$ cat src/rtl/iq_sequencer.sv
// iq_sequencer: parses a USB byte stream of A5-prefixed commands, buffers I/Q sample
// pairs in a FIFO and plays them out at a programmable rate. Define IQSEQ_STATUS_EN for status LEDs.
module iq_sequencer #(
  parameter int IQW         = 8,
  parameter int DEPTH       = 16,
  parameter int DIV_DEFAULT = 50000
) (
  input  logic                   clk,
  input  logic                   rst_,
  input  logic [7:0]             rx_data,
  input  logic                   rx_valid,
  output logic [IQW-1:0]         i,
  output logic [IQW-1:0]         q,
  output logic                   iq_update,
  output logic                   running,
  output logic [$clog2(DEPTH):0] fifo_level,
  output logic [7:0]             status
);
  localparam int AW = $clog2(DEPTH);
  localparam logic [AW:0] FULL_LVL    = (AW+1)'(DEPTH);
  localparam logic [7:0]  SYNC        = 8'hA5;
  localparam logic [7:0]  CMD_SET_DIV = 8'h01;
  localparam logic [7:0]  CMD_LOAD    = 8'h02;
  localparam logic [7:0]  CMD_START   = 8'h03;
  localparam logic [7:0]  CMD_STOP    = 8'h04;
  localparam logic [7:0]  CMD_CLEAR   = 8'h05;

  typedef enum logic [1:0] {IDLE, CMD, ARG1, ARG2} state_t;

  state_t          state_q, state_d;
  logic [7:0]      cmd_q, cmd_d;
  logic [7:0]      arg1_q, arg1_d;
  logic            do_set_div, do_push, do_start, do_stop, do_clear, do_bad;

  logic [15:0]     div_q, cnt_q, div_val;
  logic            running_q, underrun_q, overflow_q, bad_cmd_q;
  logic [AW-1:0]   wr_ptr_q, rd_ptr_q;
  logic [AW:0]     level_q;
  logic [2*IQW-1:0] mem_q [DEPTH];
  logic [IQW-1:0]  i_q, q_q;
  logic            iq_update_q;

  logic            tick, fifo_empty, fifo_full, pop, push_ok;

  // Parser: decodes one byte per rx_valid cycle into single-cycle action strobes
  always_comb begin
    state_d    = state_q;
    cmd_d      = cmd_q;
    arg1_d     = arg1_q;
    do_set_div = 1'b0;
    do_push    = 1'b0;
    do_start   = 1'b0;
    do_stop    = 1'b0;
    do_clear   = 1'b0;
    do_bad     = 1'b0;
    if (rx_valid) begin
      case (state_q)
        IDLE: if (rx_data == SYNC) state_d = CMD;
        CMD: begin
          cmd_d   = rx_data;
          state_d = IDLE;
          case (rx_data)
            CMD_SET_DIV, CMD_LOAD: state_d = ARG1;
            CMD_START: do_start = 1'b1;
            CMD_STOP:  do_stop  = 1'b1;
            CMD_CLEAR: do_clear = 1'b1;
            default:   do_bad   = 1'b1;
          endcase
        end
        ARG1: begin
          arg1_d  = rx_data;
          state_d = ARG2;
        end
        ARG2: begin
          state_d = IDLE;
          if (cmd_q == CMD_SET_DIV) do_set_div = 1'b1;
          else                      do_push    = 1'b1;
        end
        default: state_d = IDLE;
      endcase
    end
  end

  assign div_val    = {arg1_q, rx_data};
  assign tick       = running_q && (cnt_q == div_q - 16'd1);
  assign fifo_empty = (level_q == '0);
  assign fifo_full  = (level_q == FULL_LVL);
  // CLEAR wins over a coincident tick: no pop and no underrun that cycle
  assign pop        = tick && !fifo_empty && !do_clear;
  assign push_ok    = do_push && (!fifo_full || pop);

  always_ff @(posedge clk) begin
    if (!rst_) begin
      state_q     <= IDLE;
      div_q       <= 16'(DIV_DEFAULT);
      cnt_q       <= '0;
      running_q   <= 1'b0;
      underrun_q  <= 1'b0;
      overflow_q  <= 1'b0;
      bad_cmd_q   <= 1'b0;
      wr_ptr_q    <= '0;
      rd_ptr_q    <= '0;
      level_q     <= '0;
      i_q         <= '0;
      q_q         <= '0;
      iq_update_q <= 1'b0;
    end else begin
      state_q <= state_d;

      if (do_set_div) div_q <= (div_val == 16'd0) ? 16'd1 : div_val;

      if (do_set_div || do_start) cnt_q <= '0;
      else if (running_q)         cnt_q <= tick ? 16'd0 : cnt_q + 16'd1;

      if (do_start)     running_q <= 1'b1;
      else if (do_stop) running_q <= 1'b0;

      if (do_clear) begin
        wr_ptr_q   <= '0;
        rd_ptr_q   <= '0;
        level_q    <= '0;
        underrun_q <= 1'b0;
        overflow_q <= 1'b0;
        bad_cmd_q  <= 1'b0;
      end else begin
        if (push_ok) wr_ptr_q <= wr_ptr_q + 1'b1;
        if (pop)     rd_ptr_q <= rd_ptr_q + 1'b1;
        case ({push_ok, pop})
          2'b10:   level_q <= level_q + 1'b1;
          2'b01:   level_q <= level_q - 1'b1;
          default: level_q <= level_q;
        endcase
        underrun_q <= underrun_q | (tick && fifo_empty);
        overflow_q <= overflow_q | (do_push && fifo_full && !pop);
        bad_cmd_q  <= bad_cmd_q | do_bad;
      end

      if (pop) {i_q, q_q} <= mem_q[rd_ptr_q];
      iq_update_q <= pop;
    end
  end

  // Sample storage and parse scratch carry no reset; they are qualified by level/state
  always_ff @(posedge clk) begin
    cmd_q  <= cmd_d;
    arg1_q <= arg1_d;
    if (push_ok) mem_q[wr_ptr_q] <= {IQW'(arg1_q), IQW'(rx_data)};
  end

  assign i          = i_q;
  assign q          = q_q;
  assign iq_update  = iq_update_q;
  assign running    = running_q;
  assign fifo_level = level_q;

`ifdef IQSEQ_STATUS_EN
  logic [3:0] lvl_sat;
  always_comb begin
    if (32'(level_q) > 32'd15) lvl_sat = 4'hf;
    else                       lvl_sat = 4'(level_q);
  end
  assign status = ~{running_q, underrun_q, overflow_q, bad_cmd_q, lvl_sat};
`else
  assign status = 8'hff;
`endif

endmodule
$ cat config.mk
export PLATFORM = asap7
export DESIGN_NAME = iq_sequencer
export DESIGN_NICKNAME = d
export VERILOG_FILES = /design/src/rtl/iq_sequencer.sv
export SDC_FILE = /design/constraint.sdc
export NUM_CORES = 1
export LEC_CHECK = 0
export ABC_CLOCK_PERIOD_IN_PS = 500
export BUFFER_PORTS_ARGS = -buffer_cell BUFx2_ASAP7_75t_R
export CAP_MARGIN = 30
export CELL_PAD_IN_SITES_DETAIL_PLACEMENT = 0
export CELL_PAD_IN_SITES_GLOBAL_PLACEMENT = 1
export CORE_AREA = 2.5 2.5 35.4 32.3
export CORNER = BC
export DETAILED_ROUTE_END_ITERATION = 8
export DIE_AREA = 0 0 37.9 34.8
export PLACE_DENSITY_LB_ADDON = 0.1
export SLEW_MARGIN = 15
export SYNTH_ARGS = -nofsm -noshare
export SYNTH_HDL_FRONTEND = slang
export SYNTH_SLANG_ARGS = --single-unit
$ cat constraint.sdc
# times in ps, capacitances in fF
create_clock -name clk -period 500 [get_ports clk]
set_clock_uncertainty 5 [all_clocks]
set_input_delay 25 -clock clk [delete_from_list [all_inputs] [get_ports clk]]
set_output_delay 25 -clock clk [all_outputs]
set_load 1 [all_outputs]
======== Word level (Yosys, flattened, before mapping) ========
Memories as Yosys holds them, arrays and structs flattened. A register that Yosys moved wholly into a read port is not among the register bits.
Index checks and enable logic that the tools add are counted.
storage, ports and cells
  register bits ........................... 65
  latch bits .............................. 0
  bits in writable memories ............... 256
  bits in read-only memories .............. 0
  bits of input ports ..................... 11
  output and inout bits ................... 31
  word-level logic and storage cells ...... 79
  memories kept ........................... 1
cells by class
  add/subtract/negate cells ............... 6
  $mul .................................... 0
  divide/modulo/power cells ............... 0
  magnitude comparators ................... 0
  eq/ne operators ......................... 15
  shift-type cells ........................ 0
  multiplexer cells ....................... 25
  bitwise gates (word level) .............. 1
  reduce and logical (&&, ||, !) cells .... 21
memories
  name   depth  width  read ports  clocked after Yosys merged registers in  wr ports  RTL line  source
  mem_q  16     16     1           1                                        1         39        logic [2*IQW-1:0] mem_q [DEPTH];
operators by type and width
  kind                                                 number
  two-way mux 16 bit                                   2
  two-way mux 1 bit                                    19
  adder 16 x 1 -> 16 bit, second input constant        1
  equality test 16 bit                                 1
  equality test 8 x 1 -> 1 bit, second input constant  2
  equality test 8 x 2 -> 1 bit, second input constant  2
  equality test 8 x 3 -> 1 bit, second input constant  2
  zero test 16 bit                                     1
  subtractor 16 x 1 -> 16 bit, second input constant   1
  case mux 5 bit (2 select lines)                      1
  adder 4 x 1 -> 4 bit, second input constant          2
  equality test 8 bit, second input constant           1
  case mux 2 bit (4 select lines)                      1
  equality test 2 bit, second input constant           3
  AND reduction 2 bit                                  3
  OR reduction 2 bit                                   3
  adder 5 x 1 -> 5 bit, second input constant          1
  equality test 5 bit, second input constant           1
  zero test 5 bit                                      1
  subtractor 5 x 1 -> 5 bit, second input constant     1
  equality test 2 x 1 -> 1 bit, second input constant  2
  logical AND 1 bit                                    4
  zero test 1 bit                                      4
  two-way mux 2 bit                                    2
  other kinds (5)                                      7

======== Longest topological paths before layout ========
Gate-level depths: netlist of the first run.
  depth in word-level cells ............... 10
  gate-level depth with buffers ........... 14
  gate-level depth less buffers ........... 13

======== Worst setup path after synthesis of the first run ========
OpenSTA, ideal clock, no wires.
  kind .................................... flip-flop to flip-flop
  start point ............................. register div_q[1]
  end point ............................... register level_q[4], in the netlist fifo_level[4]
  setup time .............................. 15.3 ps
  arrival time ............................ 348.2 ps
  data required time ...................... 479.7 ps
  path slack .............................. 131.5 ps
  cell stages (with the launch flop) ...... 15
  path buffers ............................ 1
  period minus slack after synthesis ...... 368.5 ps
  cell sequence ........................... DFFHQNx1 -> AND4x2 -> BUFx6f -> AND5x1 -> XNOR2x1 -> AND4x1 -> AND5x1 -> NAND2x1 -> FAx1 -> INVx1 -> OR3x1 -> AO21x1 -> OA21x2 -> OAI21x1 -> AND3x1
on the way
  cells in the longest elaborated chain, start to end .. 9
  elaborated cells on any way between the ends .. 11
  classes of those cells .................. 1 x add/sub; 3 x eq/ne; 1 x mux; 6 x reduce/logical
RTL lines
  what                                                                   RTL line  source
  from (decl)                                                            35        logic [15:0] div_q, cnt_q, div_val;
  from (signal assigned)                                                 95        div_q <= 16'(DIV_DEFAULT);
  from (signal assigned)                                                 110       if (do_set_div) div_q <= (div_val == 16'd0) ? 16'd1 : div_val;
  subtractor 16 x 1 -> 16 bit *                                          85        assign tick = running_q && (cnt_q == div_q - 16'd1);
  equality test 16 bit *                                                 85
  logical AND 1 bit *                                                    85
  logical AND 1 bit * (2 in series)                                      89        assign pop = tick && !fifo_empty && !do_clear;
  logical OR 1 bit                                                       90        assign push_ok = do_push && (!fifo_full || pop);
  logical AND 1 bit                                                      90
  equality test 2 x 1 -> 1 bit or equality test 2 bit (tied branches)    128       case ({push_ok, pop})
  case mux 5 bit (2 select lines) or nonzero test 2 bit (tied branches)  -
  to (signal assigned)                                                   129       2'b10: level_q <= level_q + 1'b1;
  to (signal assigned)                                                   130       2'b01: level_q <= level_q - 1'b1;
  to (signal assigned)                                                   131       default: level_q <= level_q;
  to (decl)                                                              38        logic [AW:0] level_q;
Every way passes the cells marked *; elsewhere a longest branch is shown, timed or not.
A chain may end at the register's enable or synchronous reset.

======== Worst setup path in the final report of the first run ========
  start point ............................. register div_q[1]
  end point ............................... memory mem_q[8][8] in the netlist's numbering
on the way
  cells in the longest elaborated chain, start to end .. 9
RTL lines
  what                                     RTL line  source
  subtractor 16 x 1 -> 16 bit              85
  equality test 16 bit                     85
  logical AND 1 bit                        85
  logical AND 1 bit (2 in series)          89
  logical OR 1 bit                         90
  logical AND 1 bit                        90
  two-way mux 1 bit                        147       if (push_ok) mem_q[wr_ptr_q] <= {IQW'(arg1_q), IQW'(rx_data)};
  two-way mux 1 bit (implied by the code)  147
  to (decl)                                39
Every way passes these cells.

==> flow_summary.json, run 1 <==
{
  "status": "finished, final reports clean",
  "worstMarginPinSlew_ps": 178,
  "fill_cells": 4280,
  "path_clk_slew_ps": 19,
  "core_area_um2": 966,
  "synth_top_area_cell": "DFFHQNx1",
  "regArea_um2": 98.3,
  "cts_max_level": 1,
  "ant_nets": 0,
  "layout-drive-gt1-share_pct": 30.8,
  "yosys.area.top_type_share_pct": 40.7,
  "finalSetupViolCount": 0,
  "cts_made_buffers": 21,
  "place_ws_ps": 93.7,
  "die_h_um": 34.8,
  "pwr_density_cell_nw_per_um2": 7870,
  "synthTopCellsByArea": "DFFHQNx1 (41%), NAND2x1 (12%), OA21x2 (8.9%)",
  "max-slew-margin-rel_pct": 44.2,
  "worst_hold_slack_ps": 3.32,
  "critPathArrivalTime_ps": 466,
  "wl_m4_um": 232,
  "drv_slew": 0,
  "antenna-diode-count": 0,
  "gp_congestion": 0.534,
  "port_buffers": 33,
  "drt_drc_violations_left": 0,
  "cp_max_fo": 27,
  "cp-end-kind": "register",
  "clk_latency_ps": 72,
  "synth_commonest_cells": "NAND2x1 (340), DFFHQNx1 (337), OA21x2 (210)",
  "routed_via_density": 7.58,
  "p_leak_nw": 179,
  "finalWorstSetupSlack_ps": 81.5,
  "slowest_stage": "OR4x1",
  "p_total_mw": 1.98,
  "dr.pass1.iters": 4,
  "cts_tree": "done",
  "core.rowCount": 109,
  "die_w_um": 37.9,
  "min_path_type": "in -> reg",
  "async_flop_share_pct": 0,
  "die-area_um2": 1320,
  "wl_m3_um": 3250,
  "path_cells": "AND4x2 > AND2x2 > XNOR2x2 > OR5x1 > OR5x1 > OA31x2 > OR4x1 > AND2x2 > AOI21x1",
  "synth_flop_cell": "DFFHQNx1",
  "syn-mean-instance-area_um2": 0.126,
  "drt_iter0_drc": 398,
  "period_minus_slack_ps": 418,
  "cts_buffer_depth": 3,
  "ios": 42,
  "finalSetupTns_ps": 0,
  "synth_area_um2": 242,
  "wl_um": 6890,
  "synth_cells": 1922,
  "start_kind": "register",
  "drt-wirelength-per-cell_um": 3.22,
  "cts.sinks": 337,
  "yosysMostFrequentCell": "NAND2x1",
  "synth-seq-cells": 337,
  "fin_nets": 1865,
  "overflow": 0,
  "max_freq_ghz": 2.39,
  "critPathMaxStageDelay_ps": 92,
  "grt_pass1_wl_um": 9660,
  "ys_seq_area_share_pct": 40.7,
  "synth_cell_types": 39,
  "wl_m2_um": 3250,
  "postCtsSetupBuffers": 0,
  "period_share_pct": 83.7,
  "num_vias": 16200,
  "multiInputGateArea_um2": 121,
  "grt_usage_pct": 6.03,
  "rsz0062_at_grt": "false",
  "dp_hpwl_um": 4430,
  "crit_type": "reg -> reg",
  "start_util_pct": 25.0,
  "syn_to_final_growth_pct": 3.91,
  "grt_pass1_vias": 14300,
  "yosysWarnings": 1,
  "drv_cap": 0,
  "grt_max_degree": 68,
  "root_buffer": "BUFx8",
  "peakVddDrop_uv": 4780,
  "worstPathRequired_ps": 548,
  "hold_violations": 0
}
## critical path: cells and delay by family (launching register included)
kind | cells | cell delay, ps
DFF | 1 | 53
xor gates and xnor gates | 1 | 25
AOI/OAI and AO/OA | 2 | 40
and+or+nand+nor | 6 | 264
## layout by cell type, fill, tap and decap left out, types with 10 or more instances in the layout
cell type	Yosys	final
INVx1	186	186
AND4x1	24	24
OR2x2	13	13
OA211x2	153	153
BUFx3	18	17
XOR2x2	12	12
OR3x1	86	86
BUFx2	143	54
XNOR2x2	17	17
AND3x1	83	83
NOR2x1	32	32
AO21x1	103	103
AOI21x1	48	48
AND2x2	46	46
NAND2x1	340	340
OR4x1	10	10
BUFx16f	0	18
DFFHQNx1	337	336
OA21x2	210	210
OAI21x1	13	13
## report_power, final
group	total, mW	switching [mW]	internal (mW)
clock	0.861	0.382	0.479
sequential	1.05	0.0204	1.03
combinational	0.0702	0.0357	0.0343
## per-layer routing
| layer | track usage [%] | vias up | share of wire, % |
|---|---|---|---|
| M1 | - | 6257 | - |
| M2 | 15.1 | 9402 | 47 |
| M3 | 12.1 | 479 | 47 |
| M4 | 0.819 | 81 | 3.4 |
| M5 | 0.977 | 0 | 2.3 |
| M6 | 0 | 0 | 0 |
| M7 | 0 | - | 0 |
## repair_timing
| item | 4_1_cts | 5_1_grt |
|---|---|---|
| hold buffers | 15 | 0 |
| gates resized for setup | 0 | 0 |
| endpoints found under the hold margin | 117 | 0 |
## area by class of cell
class                      count  area share, %
timing repair buffer          75           2.61
clock buffer                  36           3.46
tie                            8          0.139
sequential                   337           39.1
multi-input combinational   1224           48.2
tap                          273           3.17
inverter                     186           3.24
## final timing paths
kind,from,end,slack [ps],depth (start not counted)
max,div_q[1],mem_q[8][8],82,9
max reg2reg,div_q[1],mem_q[8][8],82,9
min,rx_data[7],cmd_q[7],3,3
min reg2reg,cmd_q[0],cmd_q[0],30,1
## cells by family after synthesis
family | after synthesis | synth area share [%]
AO/OA/AOI/OAI | 535 | 23.6
XOR/XNOR | 31 | 2.07
adder cells (fa/ha/maj) | 1 | 0.0845
buffers and inverters | 360 | 9.20
flip-flops | 337 | 40.7
other | 1 | 0.0181
AND/OR/NAND/NOR | 657 | 24.4
## per-stage QoR
step	utilization [%]	std cells	cell area [um^2]
after floorplan	-	1929	242
after global placement	24.9	2086	241
after detailed placement	25.0	2088	241
after CTS	26.0	2139	251
after global routing	26.0	2139	251
final	26.0	2139	251
## sequential cells by signal, indices dropped and copies added, names as in the netlist
signal / flops
fifo_level: 5
rd_ptr_q: 4
q: 8
i: 8
cnt_q: 16
iq_update: 1
arg1_q: 8
div_q: 16
cmd_q: 8
mem_q: 256
wr_ptr_q: 4
running: 1
state_q: 2
Note: power is estimated with default switching activity, not from simulation.
==> inputs of run 2 (changes only) <==
--- a/config.mk
+++ b/config.mk
@@ -5,15 +5,16 @@
 export SDC_FILE = /design/constraint.sdc
 export NUM_CORES = 1
 export LEC_CHECK = 0
-export ABC_CLOCK_PERIOD_IN_PS = 500
+export ABC_AREA = 1
+export ABC_CLOCK_PERIOD_IN_PS = 390
 export BUFFER_PORTS_ARGS = -buffer_cell BUFx2_ASAP7_75t_R
 export CAP_MARGIN = 30
 export CELL_PAD_IN_SITES_DETAIL_PLACEMENT = 0
 export CELL_PAD_IN_SITES_GLOBAL_PLACEMENT = 1
-export CORE_AREA = 2.5 2.5 35.4 32.3
+export CORE_AREA = 2.5 2.5 36 32.9
 export CORNER = BC
 export DETAILED_ROUTE_END_ITERATION = 8
-export DIE_AREA = 0 0 37.9 34.8
+export DIE_AREA = 0 0 38.5 35.4
 export PLACE_DENSITY_LB_ADDON = 0.1
 export SLEW_MARGIN = 15
 export SYNTH_ARGS = -nofsm -noshare
==> constraint.sdc (replaced) <==
# times in ps, capacitances in fF
create_clock -name clk -period 390 [get_ports clk]
set_clock_uncertainty 5 [all_clocks]
set_input_delay 19.5 -clock clk [delete_from_list [all_inputs] [get_ports clk]]
set_output_delay 19.5 -clock clk [all_outputs]
set_load 1 [all_outputs]
==> run 2 against run 1 <==
  * Combinational power grew 88%
  * Area after synthesis grew 3.6%
  * Power grew 30%
  * Register-to-register slack lost 68 ps
  * Via count grew 8.8%
  * Clock power grew 28%
  * Final cell count grew 6.6%
  * Largest power group unchanged
==> flow_summary.json, run 2 <==
{
  "status": "finished, final reports clean",
  "wl_m3_um": 3330,
  "grt_pass1_vias": 15700,
  "min_path_type": "in -> reg",
  "synth-simple-area-share_pct": 13.0,
  "synth_top_area_cell": "DFFHQNx1",
  "overflow": 0,
  "placed_cell_area_um2": 256,
  "post-route-util_pct": 27.3,
  "dr.pass1.iters": 4,
  "max-slew-margin-rel_pct": 19.7,
  "critPathMaxStageDelay_ps": 44,
  "grt_pass1_wl_um": 10700,
  "synth_fa_ha_area_share_pct": 0.0815,
  "cts_tree": "done",
  "crit_type": "reg -> reg",
  "critPathArrivalTime_ps": 427,
  "layout-drive-gt1-share_pct": 26.7,
  "fin_nets": 2000,
  "wl_m2_um": 3840,
  "pwr_density_cell_nw_per_um2": 9380,
  "fin_area_um2": 273,
  "routed_via_density": 7.74,
  "hold_violations": 0,
  "rsz0062_at_grt": "true",
  "dp_hpwl_um": 4940,
  "cts.sinks": 337,
  "die_h_um": 35.4,
  "path_cells": "BUFx3 > NAND3x1 > XOR2x2 > NAND3x1 > NOR2x1 > NAND2x1 > NOR2x1 > NAND2x2 > NOR3x2 > OAI21x1 > INVx3 > NAND2x2 > NOR2x2 > BUFx3 > AO21x1 > OAI21x1",
  "drv_cap": 0,
  "drv_slew": 0,
  "p_leak_nw": 201,
  "syn-mean-instance-area_um2": 0.132,
  "cts_made_buffers": 21,
  "die_w_um": 38.5,
  "ant_nets": 0,
  "synth_flop_cell": "DFFHQNx1",
  "finalSetupTns_ps": 0,
  "wl_m4_um": 313,
  "port_buffers": 33,
  "ys_seq_area_share_pct": 39.2,
  "synth_cells": 1901,
  "path_clk_slew_ps": 14,
  "core_area_um2": 1000,
  "drt_drc_violations_left": 0,
  "clk_latency_ps": 74,
  "drt_iter0_drc": 251,
  "worstMarginPinSlew_ps": 257,
  "critPathTopFamily": "simple AND/OR/NAND/NOR gates",
  "synthTopCellsByArea": "DFFHQNx1 (39%), AO21x1 (15%), OAI21x1 (13%)",
  "synth-seq-cells": 337,
  "regArea_um2": 98.3,
  "synth_area_um2": 250,
  "cts_buffer_depth": 3,
  "yosysMostFrequentCell": "AO21x1",
  "cp-end-kind": "register",
  "synth_cell_types": 34,
  "yosys.area.top_type_share_pct": 39.2,
  "finalSetupViolCount": 0,
  "regMostFlops": "mem_q",
  "final_common_cell": "AO21x1",
  "cp_max_fo": 13,
  "start_kind": "register",
  "layout.cells.non_filler": 2281,
  "cp.buffers_inverters": 3,
  "core.rowCount": 111,
  "layout_common_cells": "AO21x1 (431), DFFHQNx1 (334), OAI21x1 (278)",
  "fill_cells": 4573,
  "root_buffer": "BUFx8",
  "peakVddDrop_uv": 3610,
  "gp_congestion": 0.542,
  "ios": 42,
  "yosysWarnings": 1,
  "period_minus_slack_ps": 376,
  "synth_xor_area_share_pct": 1.73,
  "die-area_um2": 1360,
  "synth_compound_area_share_pct": 37.9,
  "cts_max_level": 1,
  "slowest_stage": "DFFHQNx1",
  "antenna-diode-count": 0,
  "worstPathRequired_ps": 441,
  "start_util_pct": 25.0,
  "wl_um": 7600,
  "dp.cells": 2150,
  "grt_max_degree": 86,
  "syn_to_final_growth_pct": 9.18,
  "synth_comb_area_leader": "compound AO/OA/AOI/OAI gates",
  "largest_reg_flops": 256,
  "num_vias": 17700,
  "multiInputGateArea_um2": 133,
  "grt_usage_pct": 6.42,
  "period_share_pct": 96.5,
  "max_freq_ghz": 2.66,
  "drt-wirelength-per-cell_um": 3.33,
  "reg.largest.list": "mem_q x256, cnt_q x16, div_q x16",
  "async_flop_share_pct": 0,
  "synth_commonest_cells": "AO21x1 (431), DFFHQNx1 (337), OAI21x1 (278)"
}
-- run 2: cell count changes after synthesis, sizes merged, moves of 41 or more --
cell and change:
OR3 -86, INV -84, AND3 -48, OAI21 +265, OA21 -41, NOR2 +90, NAND2 -246, OA211 -149
AO21 +328
-- run 2: where the power goes --
group	internal (mW)	switching, mW
clock network	0.594	0.508
registers	1.32	0.00979
logic	0.0491	0.0827
total	1.96	0.601
-- run 2: worst register-to-register path, stage delays in order, from the launching register on --
cell,delay [ps]
DFFHQNx1,44
BUFx3,23
NAND3x1,22
XOR2x2,28
NAND3x1,15
NOR2x1,15
NAND2x1,12
NOR2x1,12
NAND2x2,15
NOR3x2,14
OAI21x1,20
INVx3,12
NAND2x2,21
NOR2x2,28
BUFx3,35
AO21x1,32
OAI21x1,6
-- run 2: cell type report --
type | count | share of cell area, %
multi-input cells | 1288 | 48.5
flip-flops and latches | 337 | 36.0
clock inverters | 6 | 0.197
repair buffers | 230 | 7.54
inverters | 102 | 1.66
well taps | 278 | 2.97
tie cells | 8 | 0.128
clock buffers | 32 | 3.00
-- run 2: path summary, 6_finish.rpt --
path                      from      endpoint  slack, ps  depth (start not counted)
hold / removal      rx_data[6]  mem_q[14][6]          6                          5
setup / recovery      div_q[0]   mem_q[3][9]         14                         16
setup reg to reg      div_q[0]   mem_q[3][9]         14                         16
hold reg to reg   mem_q[13][4]  mem_q[13][4]         31                          1
-- run 2: cells by family (layout without fill, tap and decap cells) --
| kind of cell | after synthesis | in the layout |
|---|---|---|
| simple gates | 318 | 318 |
| other cells | 1 | 8 |
| buf+inv | 275 | 370 |
| compound gates | 942 | 942 |
| xor+xnor | 27 | 27 |
| fa+ha+maj | 1 | 1 |
| flops | 337 | 337 |
-- run 2: metal layers --
metal	share of wire [%]	global-route usage (%)
M6	0	0
M7	0	0
M5	1.4	0.705
M4	4.1	0.954
M2	51	17.6
M3	44	11.9
-- run 2: what timing repair did --
item                                    4_1_cts  5_1_grt
hold endpoints to repair                    128        0
pin swaps                                     2       21
cloned                                        0        2
gates resized for setup                       1       13
setup buffers                                 2       43
endpoints found under the setup margin       12      230
hold buffers                                 46        0
-- run 2: metrics by stage --
stage	total power [mW]	hold slack (ps)	setup WS, ps
finish	2.56	6.26	13.8
global route	2.63	2.96	-2.33
CTS	2.59	0.326	0.0555
detailed placement	1.50	30.5	4.14
global placement	1.50	30.3	7.07
floorplan	1.47	18.1	24.5
==> inputs of run 3 (changes only) <==
--- a/config.mk
+++ b/config.mk
@@ -6,7 +6,7 @@
 export NUM_CORES = 1
 export LEC_CHECK = 0
 export ABC_AREA = 1
-export ABC_CLOCK_PERIOD_IN_PS = 390
+export ABC_CLOCK_PERIOD_IN_PS = 450
 export BUFFER_PORTS_ARGS = -buffer_cell BUFx2_ASAP7_75t_R
 export CAP_MARGIN = 30
 export CELL_PAD_IN_SITES_DETAIL_PLACEMENT = 0
==> constraint.sdc (replaced) <==
# times in ps, capacitances in fF
create_clock -name clk -period 450 [get_ports clk]
set_clock_uncertainty 5 [all_clocks]
set_input_delay 22.5 -clock clk [delete_from_list [all_inputs] [get_ports clk]]
set_output_delay 22.5 -clock clk [all_outputs]
set_load 1 [all_outputs]
==> run 3 against run 2 <==
  * Power decreased by 15%
  * Core utilization decreased by 0.88 points
  * Clock power decreased by 16%
  * Combinational power decreased by 29%
  * First-iteration DRC count increased by 12%
  * Critical path type unchanged
  * Largest cell class unchanged
  * Largest power group unchanged
==> flow_summary.json, run 3 (synthesized netlist as in run 2, its figures left out) <==
{
  "postCtsSetupBuffers": 0,
  "die_w_um": 38.5,
  "worstPathRequired_ps": 502,
  "crit_type": "reg -> reg",
  "cp_num_cells": 15,
  "cp.buffers_inverters": 2,
  "regMostFlops": "mem_q",
  "die-area_um2": 1360,
  "swShare_pct": 23.5,
  "root_buffer": "BUFx8",
  "drv_slew": 0,
  "path_cells": "NAND2x1 > NOR3x1 > NAND3x2 > NOR3x1 > NOR2x1 > NOR2x1 > NAND2x2 > NOR3x2 > OAI21x1 > INVx3 > NAND2x2 > NOR2x2 > BUFx3 > AO21x1 > OAI21x1",
  "core.rowCount": 111,
  "min_path_type": "in -> reg",
  "die_h_um": 35.4,
  "period_share_pct": 95.0,
  "hold_violations": 0,
  "cts.sinks": 337,
  "max-slew-margin-rel_pct": 35.7,
  "layout.cells.non_filler": 2199,
  "p_switching_mw": 0.516,
  "core_area_um2": 1000,
  "cts_tree": "done",
  "gp_congestion": 0.540,
  "clkPwrFrac_pct": 42.4,
  "grt_max_degree": 78,
  "critPathTopFamily": "simple AND/OR/NAND/NOR gates",
  "start_kind": "register",
  "final_common_cell": "AO21x1",
  "pwr_density_cell_nw_per_um2": 8290,
  "worstMarginPinSlew_ps": 206,
  "dp.cells": 2124,
  "overflow": 0,
  "reg.largest.list": "mem_q x256, cnt_q x16, div_q x16",
  "post-route-util_pct": 26.4,
  "cts_made_buffers": 21,
  "cts_buffer_depth": 3,
  "seqPwrFrac_pct": 53.4,
  "finalSetupTns_ps": 0,
  "num_vias": 17400,
  "fin_nets": 1920,
  "drv_cap": 0,
  "crit_start": "div_q[4]",
  "cp-end-kind": "register",
  "reg2reg_to": "mem_q[6][11]",
  "p_comb_share_pct": 4.3,
  "r2r_cells": 15,
  "critPathArrivalTime_ps": 480,
  "port_buffers": 33,
  "syn_to_final_growth_pct": 5.66,
  "drt_iter0_drc": 281,
  "slowest_stage": "DFFHQNx1",
  "grt_pass1_wl_um": 10700,
  "worstReg2RegStart": "div_q[4]",
  "drt-wirelength-per-cell_um": 3.48,
  "crit_end": "mem_q[6][11]",
  "largest_reg_flops": 256,
  "wl_um": 7650,
  "routed_via_density": 7.92,
  "drt_drc_violations_left": 0,
  "rsz0062_at_grt": "false",
  "grt_usage_pct": 6.47,
  "finalSetupViolCount": 0,
  "antenna-diode-count": 0,
  "max_freq_ghz": 2.34,
  "dr.pass1.iters": 4,
  "status": "finished, final reports clean",
  "critPathMaxStageDelay_ps": 49,
  "ant_nets": 0,
  "cp_max_fo": 30,
  "clk_latency_ps": 74,
  "peakVddDrop_uv": 3070,
  "layout_common_cells": "AO21x1 (431), DFFHQNx1 (335), OAI21x1 (278)",
  "start_util_pct": 25.0,
  "r2r_slack_ps": 22,
  "path_clk_slew_ps": 13,
  "intPower_mw": 1.68,
  "ios": 42,
  "dp_hpwl_um": 4830,
  "grt_pass1_vias": 15600,
  "period_minus_slack_ps": 428,
  "cts_max_level": 1,
  "layout-drive-gt1-share_pct": 23.2,
  "p_leak_nw": 188
}
run 3: cell types whose count changed in the layout (fill, tap and decap cells not counted), moves of 2 or more:
cell	delta
NOR2x2	-2
BUFx3	-60
BUFx6f	-9
NAND2x1	+3
NAND2x2	-3
BUFx12f	-2
NOR2x1	+2
BUFx2	-4
BUFx4f	-4
run 3: routing by layer:
layer | up-vias | share of wire (%) | wire [um] | GRT usage (%)
M7 | - | 0 | 0 | 0
M6 | 0 | 0 | 0 | 0
M5 | 0 | 1.5 | 118 | 0.749
M4 | 56 | 4.5 | 341 | 0.990
M3 | 602 | 45 | 3420 | 12.2
M2 | 10200 | 49 | 3760 | 17.4
M1 | 6515 | - | - | -
run 3: worst min-delay path by stage:
| stage | slack (ps) | cells past startpoint | endpoint | start |
|---|---|---|---|---|
| floorplan | 21 | 1 | cmd_q[5] | rx_data[5] |
| global placement | 30 | 1 | mem_q[12][6] | mem_q[12][6] |
| detailed placement | 31 | 1 | mem_q[7][4] | mem_q[7][4] |
| CTS | 1 | 5 | arg1_q[1] | rx_data[1] |
| global route | 3 | 5 | arg1_q[7] | rx_data[7] |
| finish | 4 | 5 | mem_q[5][4] | rx_data[4] |
run 3: worst register-to-register path, stage delays in order (launching register included):
cell	delay, ps
DFFHQNx1	49
NAND2x1	28
NOR3x1	42
NAND3x2	31
NOR3x1	14
NOR2x1	17
NOR2x1	14
NAND2x2	16
NOR3x2	15
OAI21x1	23
INVx3	14
NAND2x2	20
NOR2x2	31
BUFx3	53
AO21x1	36
OAI21x1	6
run 3: through the flow:
stage	setup slack, ps	power, mW	hold slack (ps)	instance area (um^2)
floorplan	84.5	1.28	21.1	251
global placement	34.5	1.29	30.2	253
detailed placement	26.3	1.29	30.6	253
CTS	24.3	2.21	1.25	265
global route	0.884	2.25	3.04	265
finish	22.3	2.19	4.40	265
run 3: final cells by class:
cell class	count	area, um^2
Inverter	102	4.55
Clock buffer	32	7.92
Multi-Input combinational cell	1288	132
Timing Repair Buffer	150	12.8
Tie cell	8	0.350
Sequential cell	337	98.3
Tap cell	278	8.11
Clock inverter	4	0.365
Fill cell	4455	737
run 3: power groups by stage:
stage	Combinational, mW	Clock [mW]	Sequential (mW)
after floorplan	0.0856	0	1.19
after global placement	0.0821	0	1.21
after detailed placement	0.0823	0	1.21
after CTS	0.0942	0.949	1.17
after global routing	0.0983	0.979	1.17
final	0.0932	0.929	1.17
run 3: timing repair:
item / CTS / global route
hold buffers: 38 / 1
endpoints found under the hold margin: 86 / 1
gates resized for setup: 0 / 0
